`src/rtl/imm_ext_arbiter.sv`:
```
// imm_ext_arbiter: two-requester round-robin arbiter in front of an immediate extender.
//
// A request is accepted in IDLE. The extended result is computed and registered in CALC.
// It is then held in RESP until rsp_ready is seen. Only one transaction is in flight at
// a time, so the best-case rate is one request every three cycles.
//
// Ports:
//   clk, rst             clock, asynchronous active-high reset
//   req_valid[1:0]       request valid per requester (0 = decode, 1 = branch unit)
//   req_ready[1:0]       one-hot grant, combinational, only in IDLE
//   req_imm0/1, req_mode0/1
//                        immediate and mode per requester
//                        (0 sext, 1 zext, 2 upper-load, 3 branch)
//   rsp_valid/rsp_ready  response handshake
//   rsp_data, rsp_id     extended result and the id of the requester served
//   busy                 high whenever not IDLE
//
// Configuration: define IMM_SHIFT_MODES_EN to enable modes 2 and 3. Without it, both
// modes fold into mode 0 and no shifter is built.
module imm_ext_arbiter #(
  parameter int unsigned IN_W  = 16,
  parameter int unsigned OUT_W = 32
) (
  input  logic             clk,
  input  logic             rst,
  input  logic [1:0]       req_valid,
  output logic [1:0]       req_ready,
  input  logic [IN_W-1:0]  req_imm0,
  input  logic [IN_W-1:0]  req_imm1,
  input  logic [1:0]       req_mode0,
  input  logic [1:0]       req_mode1,
  output logic             rsp_valid,
  input  logic             rsp_ready,
  output logic [OUT_W-1:0] rsp_data,
  output logic             rsp_id,
  output logic             busy
);

  typedef enum logic [1:0] {StIdle, StCalc, StResp} state_e;

  state_e           state_q, state_d;
  logic             prio_q, prio_d;
  logic [IN_W-1:0]  imm_q, imm_d;
  logic [1:0]       mode_q, mode_d;
  logic             id_q, id_d;
  logic [OUT_W-1:0] data_q, data_d;

  logic [1:0]       grant;
  logic [OUT_W-1:0] sext, zext, ext;

  // Round-robin only matters on a tie; a lone requester always wins.
  always_comb begin
    grant = 2'b00;
    unique case (req_valid)
      2'b01:   grant = 2'b01;
      2'b10:   grant = 2'b10;
      2'b11:   grant = prio_q ? 2'b10 : 2'b01;
      default: grant = 2'b00;
    endcase
  end

  // Gated by rst so the grant is quiet for the whole reset window, not just after an edge.
  assign req_ready = (state_q == StIdle && !rst) ? grant : 2'b00;

  always_comb begin
    sext = {{(OUT_W-IN_W){imm_q[IN_W-1]}}, imm_q};
    zext = {{(OUT_W-IN_W){1'b0}}, imm_q};
    ext  = sext;
    case (mode_q)
      2'd1:    ext = zext;
`ifdef IMM_SHIFT_MODES_EN
      2'd2:    ext = zext << IN_W;
      2'd3:    ext = sext << 2;
`endif
      default: ext = sext;
    endcase
  end

  always_comb begin
    state_d = state_q;
    prio_d  = prio_q;
    imm_d   = imm_q;
    mode_d  = mode_q;
    id_d    = id_q;
    data_d  = data_q;
    unique case (state_q)
      StIdle: begin
        if (|req_ready) begin
          imm_d   = req_ready[1] ? req_imm1 : req_imm0;
          mode_d  = req_ready[1] ? req_mode1 : req_mode0;
          id_d    = req_ready[1];
          state_d = StCalc;
        end
      end
      StCalc: begin
        data_d  = ext;
        state_d = StResp;
      end
      StResp: begin
        if (rsp_ready) begin
          // Hand the next tie to whoever was not just served.
          prio_d  = ~id_q;
          state_d = StIdle;
        end
      end
      default: state_d = StIdle;
    endcase
  end

  always_ff @(posedge clk or posedge rst) begin
    if (rst) begin
      state_q <= StIdle;
      prio_q  <= 1'b0;
      imm_q   <= '0;
      mode_q  <= 2'd0;
      id_q    <= 1'b0;
      data_q  <= '0;
    end else begin
      state_q <= state_d;
      prio_q  <= prio_d;
      imm_q   <= imm_d;
      mode_q  <= mode_d;
      id_q    <= id_d;
      data_q  <= data_d;
    end
  end

  assign rsp_valid = (state_q == StResp);
  assign rsp_data  = data_q;
  assign rsp_id    = id_q;
  assign busy      = (state_q != StIdle);

endmodule
```
`config.mk`:
```
export PLATFORM = asap7
export DESIGN_NAME = imm_ext_arbiter
export DESIGN_NICKNAME = d
export VERILOG_FILES = /design/src/rtl/imm_ext_arbiter.sv
export SDC_FILE = /design/constraint.sdc
export NUM_CORES = 1
export LEC_CHECK = 0
export ABC_AREA = 1
export BUFFER_PORTS_ARGS = -buffer_cell BUFx2_ASAP7_75t_R
export CELL_PAD_IN_SITES_DETAIL_PLACEMENT = 1
export CELL_PAD_IN_SITES_GLOBAL_PLACEMENT = 1
export CORE_UTILIZATION = 36
export CORNER = BC
export DETAILED_ROUTE_END_ITERATION = 7
export PLACE_DENSITY_LB_ADDON = 0.3
export SLEW_MARGIN = 15
export SYNTH_ARGS = -nofsm -noshare
export SYNTH_HDL_FRONTEND = slang
export SYNTH_SLANG_ARGS = --single-unit
```
`constraint.sdc`:
```
# times in ps, capacitances in fF
create_clock -name clk -period 198 [get_ports clk]
set_input_delay 9.9 -clock clk [delete_from_list [all_inputs] [get_ports clk]]
set_output_delay 9.9 -clock clk [all_outputs]
set_load 10 [all_outputs]
```
==> out/metrics.cfg, run 1 <==
[logic_synthesis]
seq_area_frac_synth_pct=43.1
yosys_warnings=1
netlist_area_um2=34.3
syn_avg_cell_area_um2=0.119
yosysUniqueCellTypes=17
netlist_instances=289
ys_ff_latch=39

[global_routing]
grt_busiest_layer=M2
overflow=0
grt_max_degree=40
grt_pass1_wl_um=1220
m4_usage_pct=2.13
use_m2_pct=14.7
use_m3_pct=13.2
gr-usage-all-layers_pct=6.76
grt_pass1_vias=2718

[place]
dp_cells=458
place.gp.congestion=0.527
io_buffers=77
dpl.hpwl_um=553

[clock_tree]
insertion_delay_ps=39
ctsHtreeMaxLevel=2
clk_pin_slew_worst_paths_ps=26
clock-sinks=39
clockBufferDepth=2
cts_root_buf=BUFx2
cts_tree=built
cts_buffers=5

[run]
drv_cap=0

[detailed_routing]
wl_per_cell_um=1.44
drt_iter0_markers=42
ant_nets=0
viasPerCell=5.27
dr_total_vias=2679
first_pass_iters=3
routed_wl_um=732
drc=0

[timing]
finalHoldViolations=0
setup_tns_ps=0
rsz0062_at_grt=false
setup_violations=0
fin_skew_ps=3.16
final-max-slew-violation-count=0
worst_pin_slew_ps=88.1
fmax_mhz=5330
min_period_ps=187
fin_crit_sh_pct=94.7
slew_headroom_pct=72.5

[floorplan]
fp-row-count=35
die_h_um=11.8
start_util_pct=37.4
ios=78
core_um2=91.9
dieArea_um2=138
die_w_um=11.8

[power_and_ir_drop]
internal-power_uw=976
p_seq_share_pct=27.5
switching_share_pct=50.5
clkPwrFrac_pct=10.0
ir_drop_mv=14.5
pwr-share-comb_pct=62.5
p_sw_uw=996
power_leakage_nw=21.2
power_mw=1.97
cellPowerDensity_nw_per_um2=42300

[worst_setup_path]
cpMostUsedCell=OAI21x1
crit_path_start_kind=flop
critPathArrivalTime_ps=215
path_cells=BUFx3, OAI21x1, INVx1, OAI21x1, BUFx6f, NAND2x1, OAI21x1, BUFx2
worstPathMaxFanout=18
r2r_start=prio_q$_DFFE_PP0P_
endpoint_kind=flop
crit_start=prio_q$_DFFE_PP0P_
cp_slowest_cell=DFFASRHQNx1
critPathKind=reg2reg
cp_data_required_time_ps=226
slowest_delay_ps=55

[layout]
final-seq-area_um2=14.8
nNetsFinal=478
fin_cells=508
final_util_pct=50.7
diodes=0
area_growth_pct=35.7
multi_input_area_um2=13.8
drive_gt1_share_pct=32.4
fillCellCount=723

[status]
status=completed

[hold_path]
hold_class=in2async

-- what timing repair did --
action,in CTS,in global routing
hold endpoints to repair,20,0
cloned,0,0
hold buffers,38,0
pin swaps,0,0
setup buffers,2,2
endpoints found under the setup margin,2,1
resized for setup,0,1
-- critical path, delay by kind of cell (launching register included) --
family | cells | cell delay, ps
AOI/OAI and AO/OA | 3 | 35
buffers and inverters | 4 | 67
DFF | 1 | 55
and+or+nand+nor | 1 | 12
-- layout make-up --
class / instances / share of cell area (%)
clock buffer: 7 / 1.66
tie: 39 / 3.66
clock inverter: 1 / 0.156
tap: 70 / 4.38
timing repair buffer: 130 / 21.1
sequential: 39 / 31.7
inverter: 81 / 7.64
multi-input combinational: 141 / 29.7
-- through the flow --
stage,setup slack (ps),hold WS [ps],instance area (µm²)
3_3_place_gp,33.8,31.5,42.6
2_1_floorplan,1.43,15.7,36.0
4_1_cts,4.87,2.84,46.4
3_5_place_dp,30.9,31.9,42.6
5_1_grt,3.14,2.49,46.6
6_report,10.5,2.13,46.6
-- cells in the mapped netlist --
cell type | instances | area share, %
BUFx2 | 22 | 4.7
BUFx4f | 1 | 0.34
NAND2x1 | 36 | 9.2
TIEHIx1 | 1 | 0.13
INVx1 | 81 | 10
AND3x1 | 20 | 5.1
AO21x1 | 19 | 4.8
AO22x1 | 1 | 0.38
DFFASRHQNx1 | 39 | 43
NOR2x1 | 20 | 5.1
BUFx6f | 1 | 0.42
BUFx3 | 3 | 0.76
NOR2x2 | 1 | 0.42
AOI21x1 | 2 | 0.68
NAND2x2 | 2 | 0.85
OAI21x1 | 39 | 13
NAND3x1 | 1 | 0.47
-- metal layers --
metal,wire length (µm),up-vias
M1,-,1097
M2,281,1406
M3,346,125
M4,55,51
M5,48,0
M6,0,0
M7,0,-
-- cell families after synthesis --
family	synth area share, %
buf+inv	16.5
simple gates	21.1
compound gates	19.2
flops	43.1
other cells	0.127
-- cell usage in the layout, fill, tap and decap left out --
master and n:
BUFx6f 2, NAND2x1 36, NAND2x2 2, AND3x1 20, NAND3x1 1, BUFx12 1, BUFx3 14, OAI21x1 39
AO22x1 1, NOR2x1 20, INVx3 1, AO21x1 19, DFFASRHQNx1 39, INVx1 80, NOR2x2 1, TIEHIx1 39
AOI21x1 2, INVx2 1, BUFx8 1, BUFx2 119
-- state kept, by name, indices dropped and copies added, names as in the netlist --
signal	cells
prio_q	1
rsp_id	1
rsp_data	17
mode_q	2
state_q	2
imm_q	16
-- power groups by stage --
stage	combinational [mW]	clock [mW]	sequential, mW
floorplan	0.966	0	0.554
detailed placement	1.12	0	0.563
global route	1.28	0.205	0.551
CTS	1.22	0.197	0.546
global placement	1.11	0	0.561
finish	1.23	0.196	0.543
-- worst paths after layout --
check	to	slack [ps]	cells past startpoint
max reg2reg	imm_q[6]$_DFFE_PP0P_	11	8
min	imm_q[0]$_DFFE_PP0P_	2	3
min in group clk	rsp_id$_DFFE_PP0P_	4	4
max	imm_q[6]$_DFFE_PP0P_	11	8
max in group asynchronous	rsp_data[30]$_DFFE_PP0P_	170	3
min reg2reg	rsp_data[4]$_DFFE_PP0P_	47	2
Note: power is estimated with default switching activity, not from simulation.
==> inputs of run 2 (changes only) <==
==> constraint.sdc (replaced) <==
# times in ps, capacitances in fF
create_clock -name clk -period 198 [get_ports clk]
set_input_delay 9.9 -clock clk [delete_from_list [all_inputs] [get_ports clk]]
set_output_delay 9.9 -clock clk [all_outputs]
set_load 0.5 [all_outputs]
==> out/metrics.cfg, run 2 (synthesis gave the netlist of run 1 again) <==
[floorplan]
die_w_um=11.8
fp-row-count=35
die_h_um=11.8
start_util_pct=37.4
ios=78
dieArea_um2=138
core_um2=91.9

[detailed_routing]
ant_nets=0
wl_per_cell_um=1.48
dr_total_vias=2683
routed_wl_um=750
viasPerCell=5.29
drt_iter0_markers=34
drc=0
first_pass_iters=3

[global_routing]
gr-usage-all-layers_pct=6.89
overflow=0
grt_max_degree=40
grt_pass1_wl_um=1210
grt_pass1_vias=2689

[worst_setup_path]
endpoint_kind=output port
reg2regPathDepth=8
crit_path_start_kind=flop
slowest_delay_ps=47
r2r_start=prio_q$_DFFE_PP0P_
critPathKind=reg2out
cp_slowest_cell=DFFASRHQNx1
worstPathMaxFanout=12
path_cells=INVx1, OAI21x1, BUFx3, NOR2x1, BUFx2
cp_data_required_time_ps=188
reg2reg_slack_ps=18
crit_start=prio_q$_DFFE_PP0P_
reg2reg_to=imm_q[7]$_DFFE_PP0P_
critPathArrivalTime_ps=180
cp-endpoint=req_ready[1]

[power_and_ir_drop]
ir_drop_mv=8.16
cellPowerDensity_nw_per_um2=33900
power_leakage_nw=21.0

[clock_tree]
clock-sinks=39
clk_pin_slew_worst_paths_ps=27
insertion_delay_ps=39
ctsHtreeMaxLevel=2
cts_buffers=5
cts_tree=built
cts_root_buf=BUFx2
clockBufferDepth=2

[place]
dpl.hpwl_um=550
place.gp.congestion=0.512
dp_cells=458
place_area_um2=42.5
io_buffers=77

[layout]
fin_area_um2=46.5
diodes=0
fillCellCount=731
final_cell_mix=120 x BUFx2, 80 x INVx1, 39 x OAI21x1, 39 x DFFASRHQNx1, 39 x TIEHIx1
final-seq-area_um2=14.8
largest_reg_flops=17
multi_input_area_um2=13.8
fin_cells=507
final_common_cell=BUFx2
area_growth_pct=35.3
drive_gt1_share_pct=32.3
nNetsFinal=477

[timing]
final-max-slew-violation-count=0
finalHoldViolations=0
setup_tns_ps=0
fmax_mhz=5260
worst_pin_slew_ps=87.3
min_period_ps=190
rsz0062_at_grt=false
fin_skew_ps=3.05
hold_slack_ps=4.34
slew_headroom_pct=72.7
fin_crit_sh_pct=96.1
setup_violations=0

[run]
drv_cap=0

[status]
status=completed

[hold_path]
hold_class=in2async

==> run 2: changes by cell type in the layout (fill, tap and decap cells not counted) <==
cell	delta
BUFx3	-2
BUFx6f	-1
BUFx2	+1
BUFx4f	+1
==> run 2: cell type report <==
class                           count  share of cell area [%]
Tap cell                           70                    4.39
Timing Repair Buffer              129                    20.9
Tie cell                           39                    3.67
Clock buffer                        7                    1.66
Clock inverter                      1                   0.157
Inverter                           81                    7.66
Multi-Input combinational cell    141                    29.8
Sequential cell                    39                    31.8
==> run 2: how the worst min path moves through the flow <==
| stage | startpoint | endpoint | slack, ps | cells past startpoint |
|---|---|---|---|---|
| floorplan | rsp_ready | state_q[1]$_DFFE_PP0P_ | 16 | 2 |
| global placement | rsp_ready | state_q[1]$_DFFE_PP0P_ | 32 | 3 |
| detailed placement | rsp_ready | state_q[1]$_DFFE_PP0P_ | 33 | 3 |
| CTS | rst | rsp_data[11]$_DFFE_PP0P_ | 3 | 3 |
| global route | rst | imm_q[11]$_DFFE_PP0P_ | 3 | 3 |
| finish | rst | imm_q[2]$_DFFE_PP0P_ | 4 | 3 |
==> run 2: repair_timing <==
action	4_1_cts	5_1_grt
resized for setup	0	1
endpoints found under the setup margin	2	1
endpoints found under the hold margin	20	0
setup buffers	3	0
hold buffers	38	0
pin swaps	0	0
==> run 2: worst max-delay path, delay by kind of cell (launching register included) <==
kind,cells,cell delay (ps)
simple gates,1,17
compound gates,1,17
buf+inv,3,56
flops,1,47
==> run 2: per-layer routing <==
layer,global-route usage (%),part of all wire [%],up-vias,wire length (µm)
M1,-,-,1095,-
M2,14.2,38,1413,286
M3,14.2,48,122,360
M4,2.16,7.3,53,55
M5,3.21,6.3,0,47
M6,0,0,0,0
M7,0,0,-,0
==> run 2: per-stage QoR <==
step / utilization, % / power (mW) / setup slack [ps]
after floorplan: - / 1.13 / 19.1
after global placement: 46.3 / 1.28 / 33.6
after detailed placement: 46.3 / 1.29 / 31.0
after CTS: 50.5 / 1.58 / 5.16
after global routing: 50.6 / 1.64 / 1.44
final: 50.6 / 1.57 / 7.76
==> run 2: power breakdown <==
part	switching, mW	internal (mW)	total, mW	leakage [nW]
logic	0.442	0.396	0.839	16.0
clock network	0.103	0.0939	0.197	0.647
registers	0.0656	0.473	0.539	4.40
==> inputs of run 3 (changes only) <==
==> constraint.sdc (replaced) <==
# times in ps, capacitances in fF
create_clock -name clk -period 198 [get_ports clk]
set_input_delay 29.7 -clock clk [delete_from_list [all_inputs] [get_ports clk]]
set_output_delay 29.7 -clock clk [all_outputs]
set_load 0.5 [all_outputs]
==> out/metrics.cfg, run 3 (synthesis gave the netlist of run 1 again) <==
[worst_setup_path]
reg2regPathDepth=7
cp_slowest_cell=DFFASRHQNx1
reg2reg_slack_ps=20
reg2reg_to=imm_q[6]$_DFFE_PP0P_
critPathKind=reg2out
crit_path_start_kind=flop
path_cells=INVx1, OAI21x1, NOR2x1, BUFx2
worstPathMaxFanout=5
endpoint_kind=output port
slowest_delay_ps=51
cp_data_required_time_ps=168
r2r_start=state_q[1]$_DFFE_PP0P_
critPathArrivalTime_ps=156

[place]
io_buffers=77
place.gp.congestion=0.499
dpl.hpwl_um=559
dp_cells=462

[power_and_ir_drop]
clkPwrFrac_pct=13.0
p_seq_share_pct=36.2
pwr-share-comb_pct=50.8
power_leakage_nw=20.0
switching_share_pct=39.3
internal-power_uw=913
ir_drop_mv=7.03
p_sw_uw=591
cellPowerDensity_nw_per_um2=33900

[clock_tree]
cts_tree=built
clk_pin_slew_worst_paths_ps=30
ctsHtreeMaxLevel=2
clock-sinks=39
clockBufferDepth=2
cts_root_buf=BUFx2
cts_buffers=5
ctsHoldBuffers=0
insertion_delay_ps=41

[timing]
fmax_mhz=5400
setup_tns_ps=0
fin_crit_sh_pct=93.6
setup_violations=0
slew_headroom_pct=68.7
finalHoldViolations=0
rsz0062_at_grt=false
final-max-slew-violation-count=0
min_period_ps=185
worst_pin_slew_ps=100
fin_skew_ps=5.31

[detailed_routing]
drt_iter0_markers=63
wl_per_cell_um=1.47
drc=0
viasPerCell=5.21
ant_nets=0
dr_total_vias=2475
first_pass_iters=3
routed_wl_um=696

[hold_path]
hp-start=rsp_ready
whs_endpoint=state_q[1]$_DFFE_PP0P_
hold_depth=3
hold_class=in2reg

[run]
drv_cap=0

[global_routing]
gr-usage-all-layers_pct=6.39
grt_pass1_vias=2532
grt_max_degree=40
overflow=0
grt_pass1_wl_um=1150

[status]
status=completed

[layout]
area_growth_pct=29.1
final_common_cell=BUFx2
nNetsFinal=445
fin_cells=475
drive_gt1_share_pct=27.2
largest_reg_flops=17
final_cell_mix=82 x BUFx2, 80 x INVx1, 39 x OAI21x1, 39 x DFFASRHQNx1, 39 x TIEHIx1
diodes=0

[floorplan]
die_w_um=11.8
core_um2=91.9
ios=78
dieArea_um2=138
fp-row-count=35
die_h_um=11.8
start_util_pct=37.4

## run 3: cell count changes in the layout (fill, tap and decap cells not counted)
cell and change:
BUFx2 -38, BUFx4f -1, BUFx3 +7, NAND3x2 +1, NAND3x1 -1
## run 3: worst max-delay path: cells and delay by family (launching register included)
family	cells	cell delay, ps
simple gates	1	17
flops	1	51
buf+inv	2	27
compound gates	1	21
## run 3: layout make-up
type	instances	area (µm²)
inverters	81	3.56
clock inverters	1	0.0729
flip-flops and latches	39	14.8
repair buffers	97	7.42
well taps	70	2.04
tie cells	39	1.71
clock buffers	7	0.773
fillers	676	47.5
multi-input cells	141	14.0
## run 3: per-stage QoR
stage	power, mW	worst slack, ps	hold slack, ps	area (µm²)	utilization, %
final	1.50	12.7	2.51	44.3	48.2
after CTS	1.50	2.57	2.94	43.9	47.8
after floorplan	1.13	11.8	35.5	36.0	-
after global routing	1.57	5.04	1.97	44.3	48.2
after detailed placement	1.30	34.3	47.5	42.9	46.7
after global placement	1.29	36.3	47.4	42.9	46.7
## run 3: power groups by stage
| stage | sequential [mW] | clock (mW) | combinational (mW) |
|---|---|---|---|
| after global placement | 0.553 | 0 | 0.742 |
| after CTS | 0.549 | 0.199 | 0.753 |
| after detailed placement | 0.556 | 0 | 0.749 |
| after floorplan | 0.554 | 0 | 0.574 |
| after global routing | 0.552 | 0.207 | 0.813 |
| final | 0.544 | 0.195 | 0.764 |
## run 3: repair_timing
item	4_1_cts	5_1_grt
setup buffers	0	5
gates resized for setup	1	0
gates cloned	0	0
pin swaps	0	1
setup endpoints to repair	2	1
## run 3: how the worst max path moves through the flow
stage                                  endpoint              startpoint  slack (ps)
after global placement     imm_q[6]$_DFFE_PP0P_  state_q[1]$_DFFE_PP0P_          36
after CTS                          req_ready[1]      prio_q$_DFFE_PP0P_           3
after detailed placement   imm_q[5]$_DFFE_PP0P_                     rst          34
after floorplan           imm_q[10]$_DFFE_PP0P_                     rst          12
final                              req_ready[1]      prio_q$_DFFE_PP0P_          13
after global routing               req_ready[1]      prio_q$_DFFE_PP0P_           5
## run 3: per-layer routing
layer  wire [µm]  track usage, %  vias to the layer above
M1             -               -                     1030
M2           272            13.9                     1280
M3           310            12.0                      117
M4            56            2.19                       48
M5            56            3.42                        0
M6             0               0                        0
M7             0               0                        -
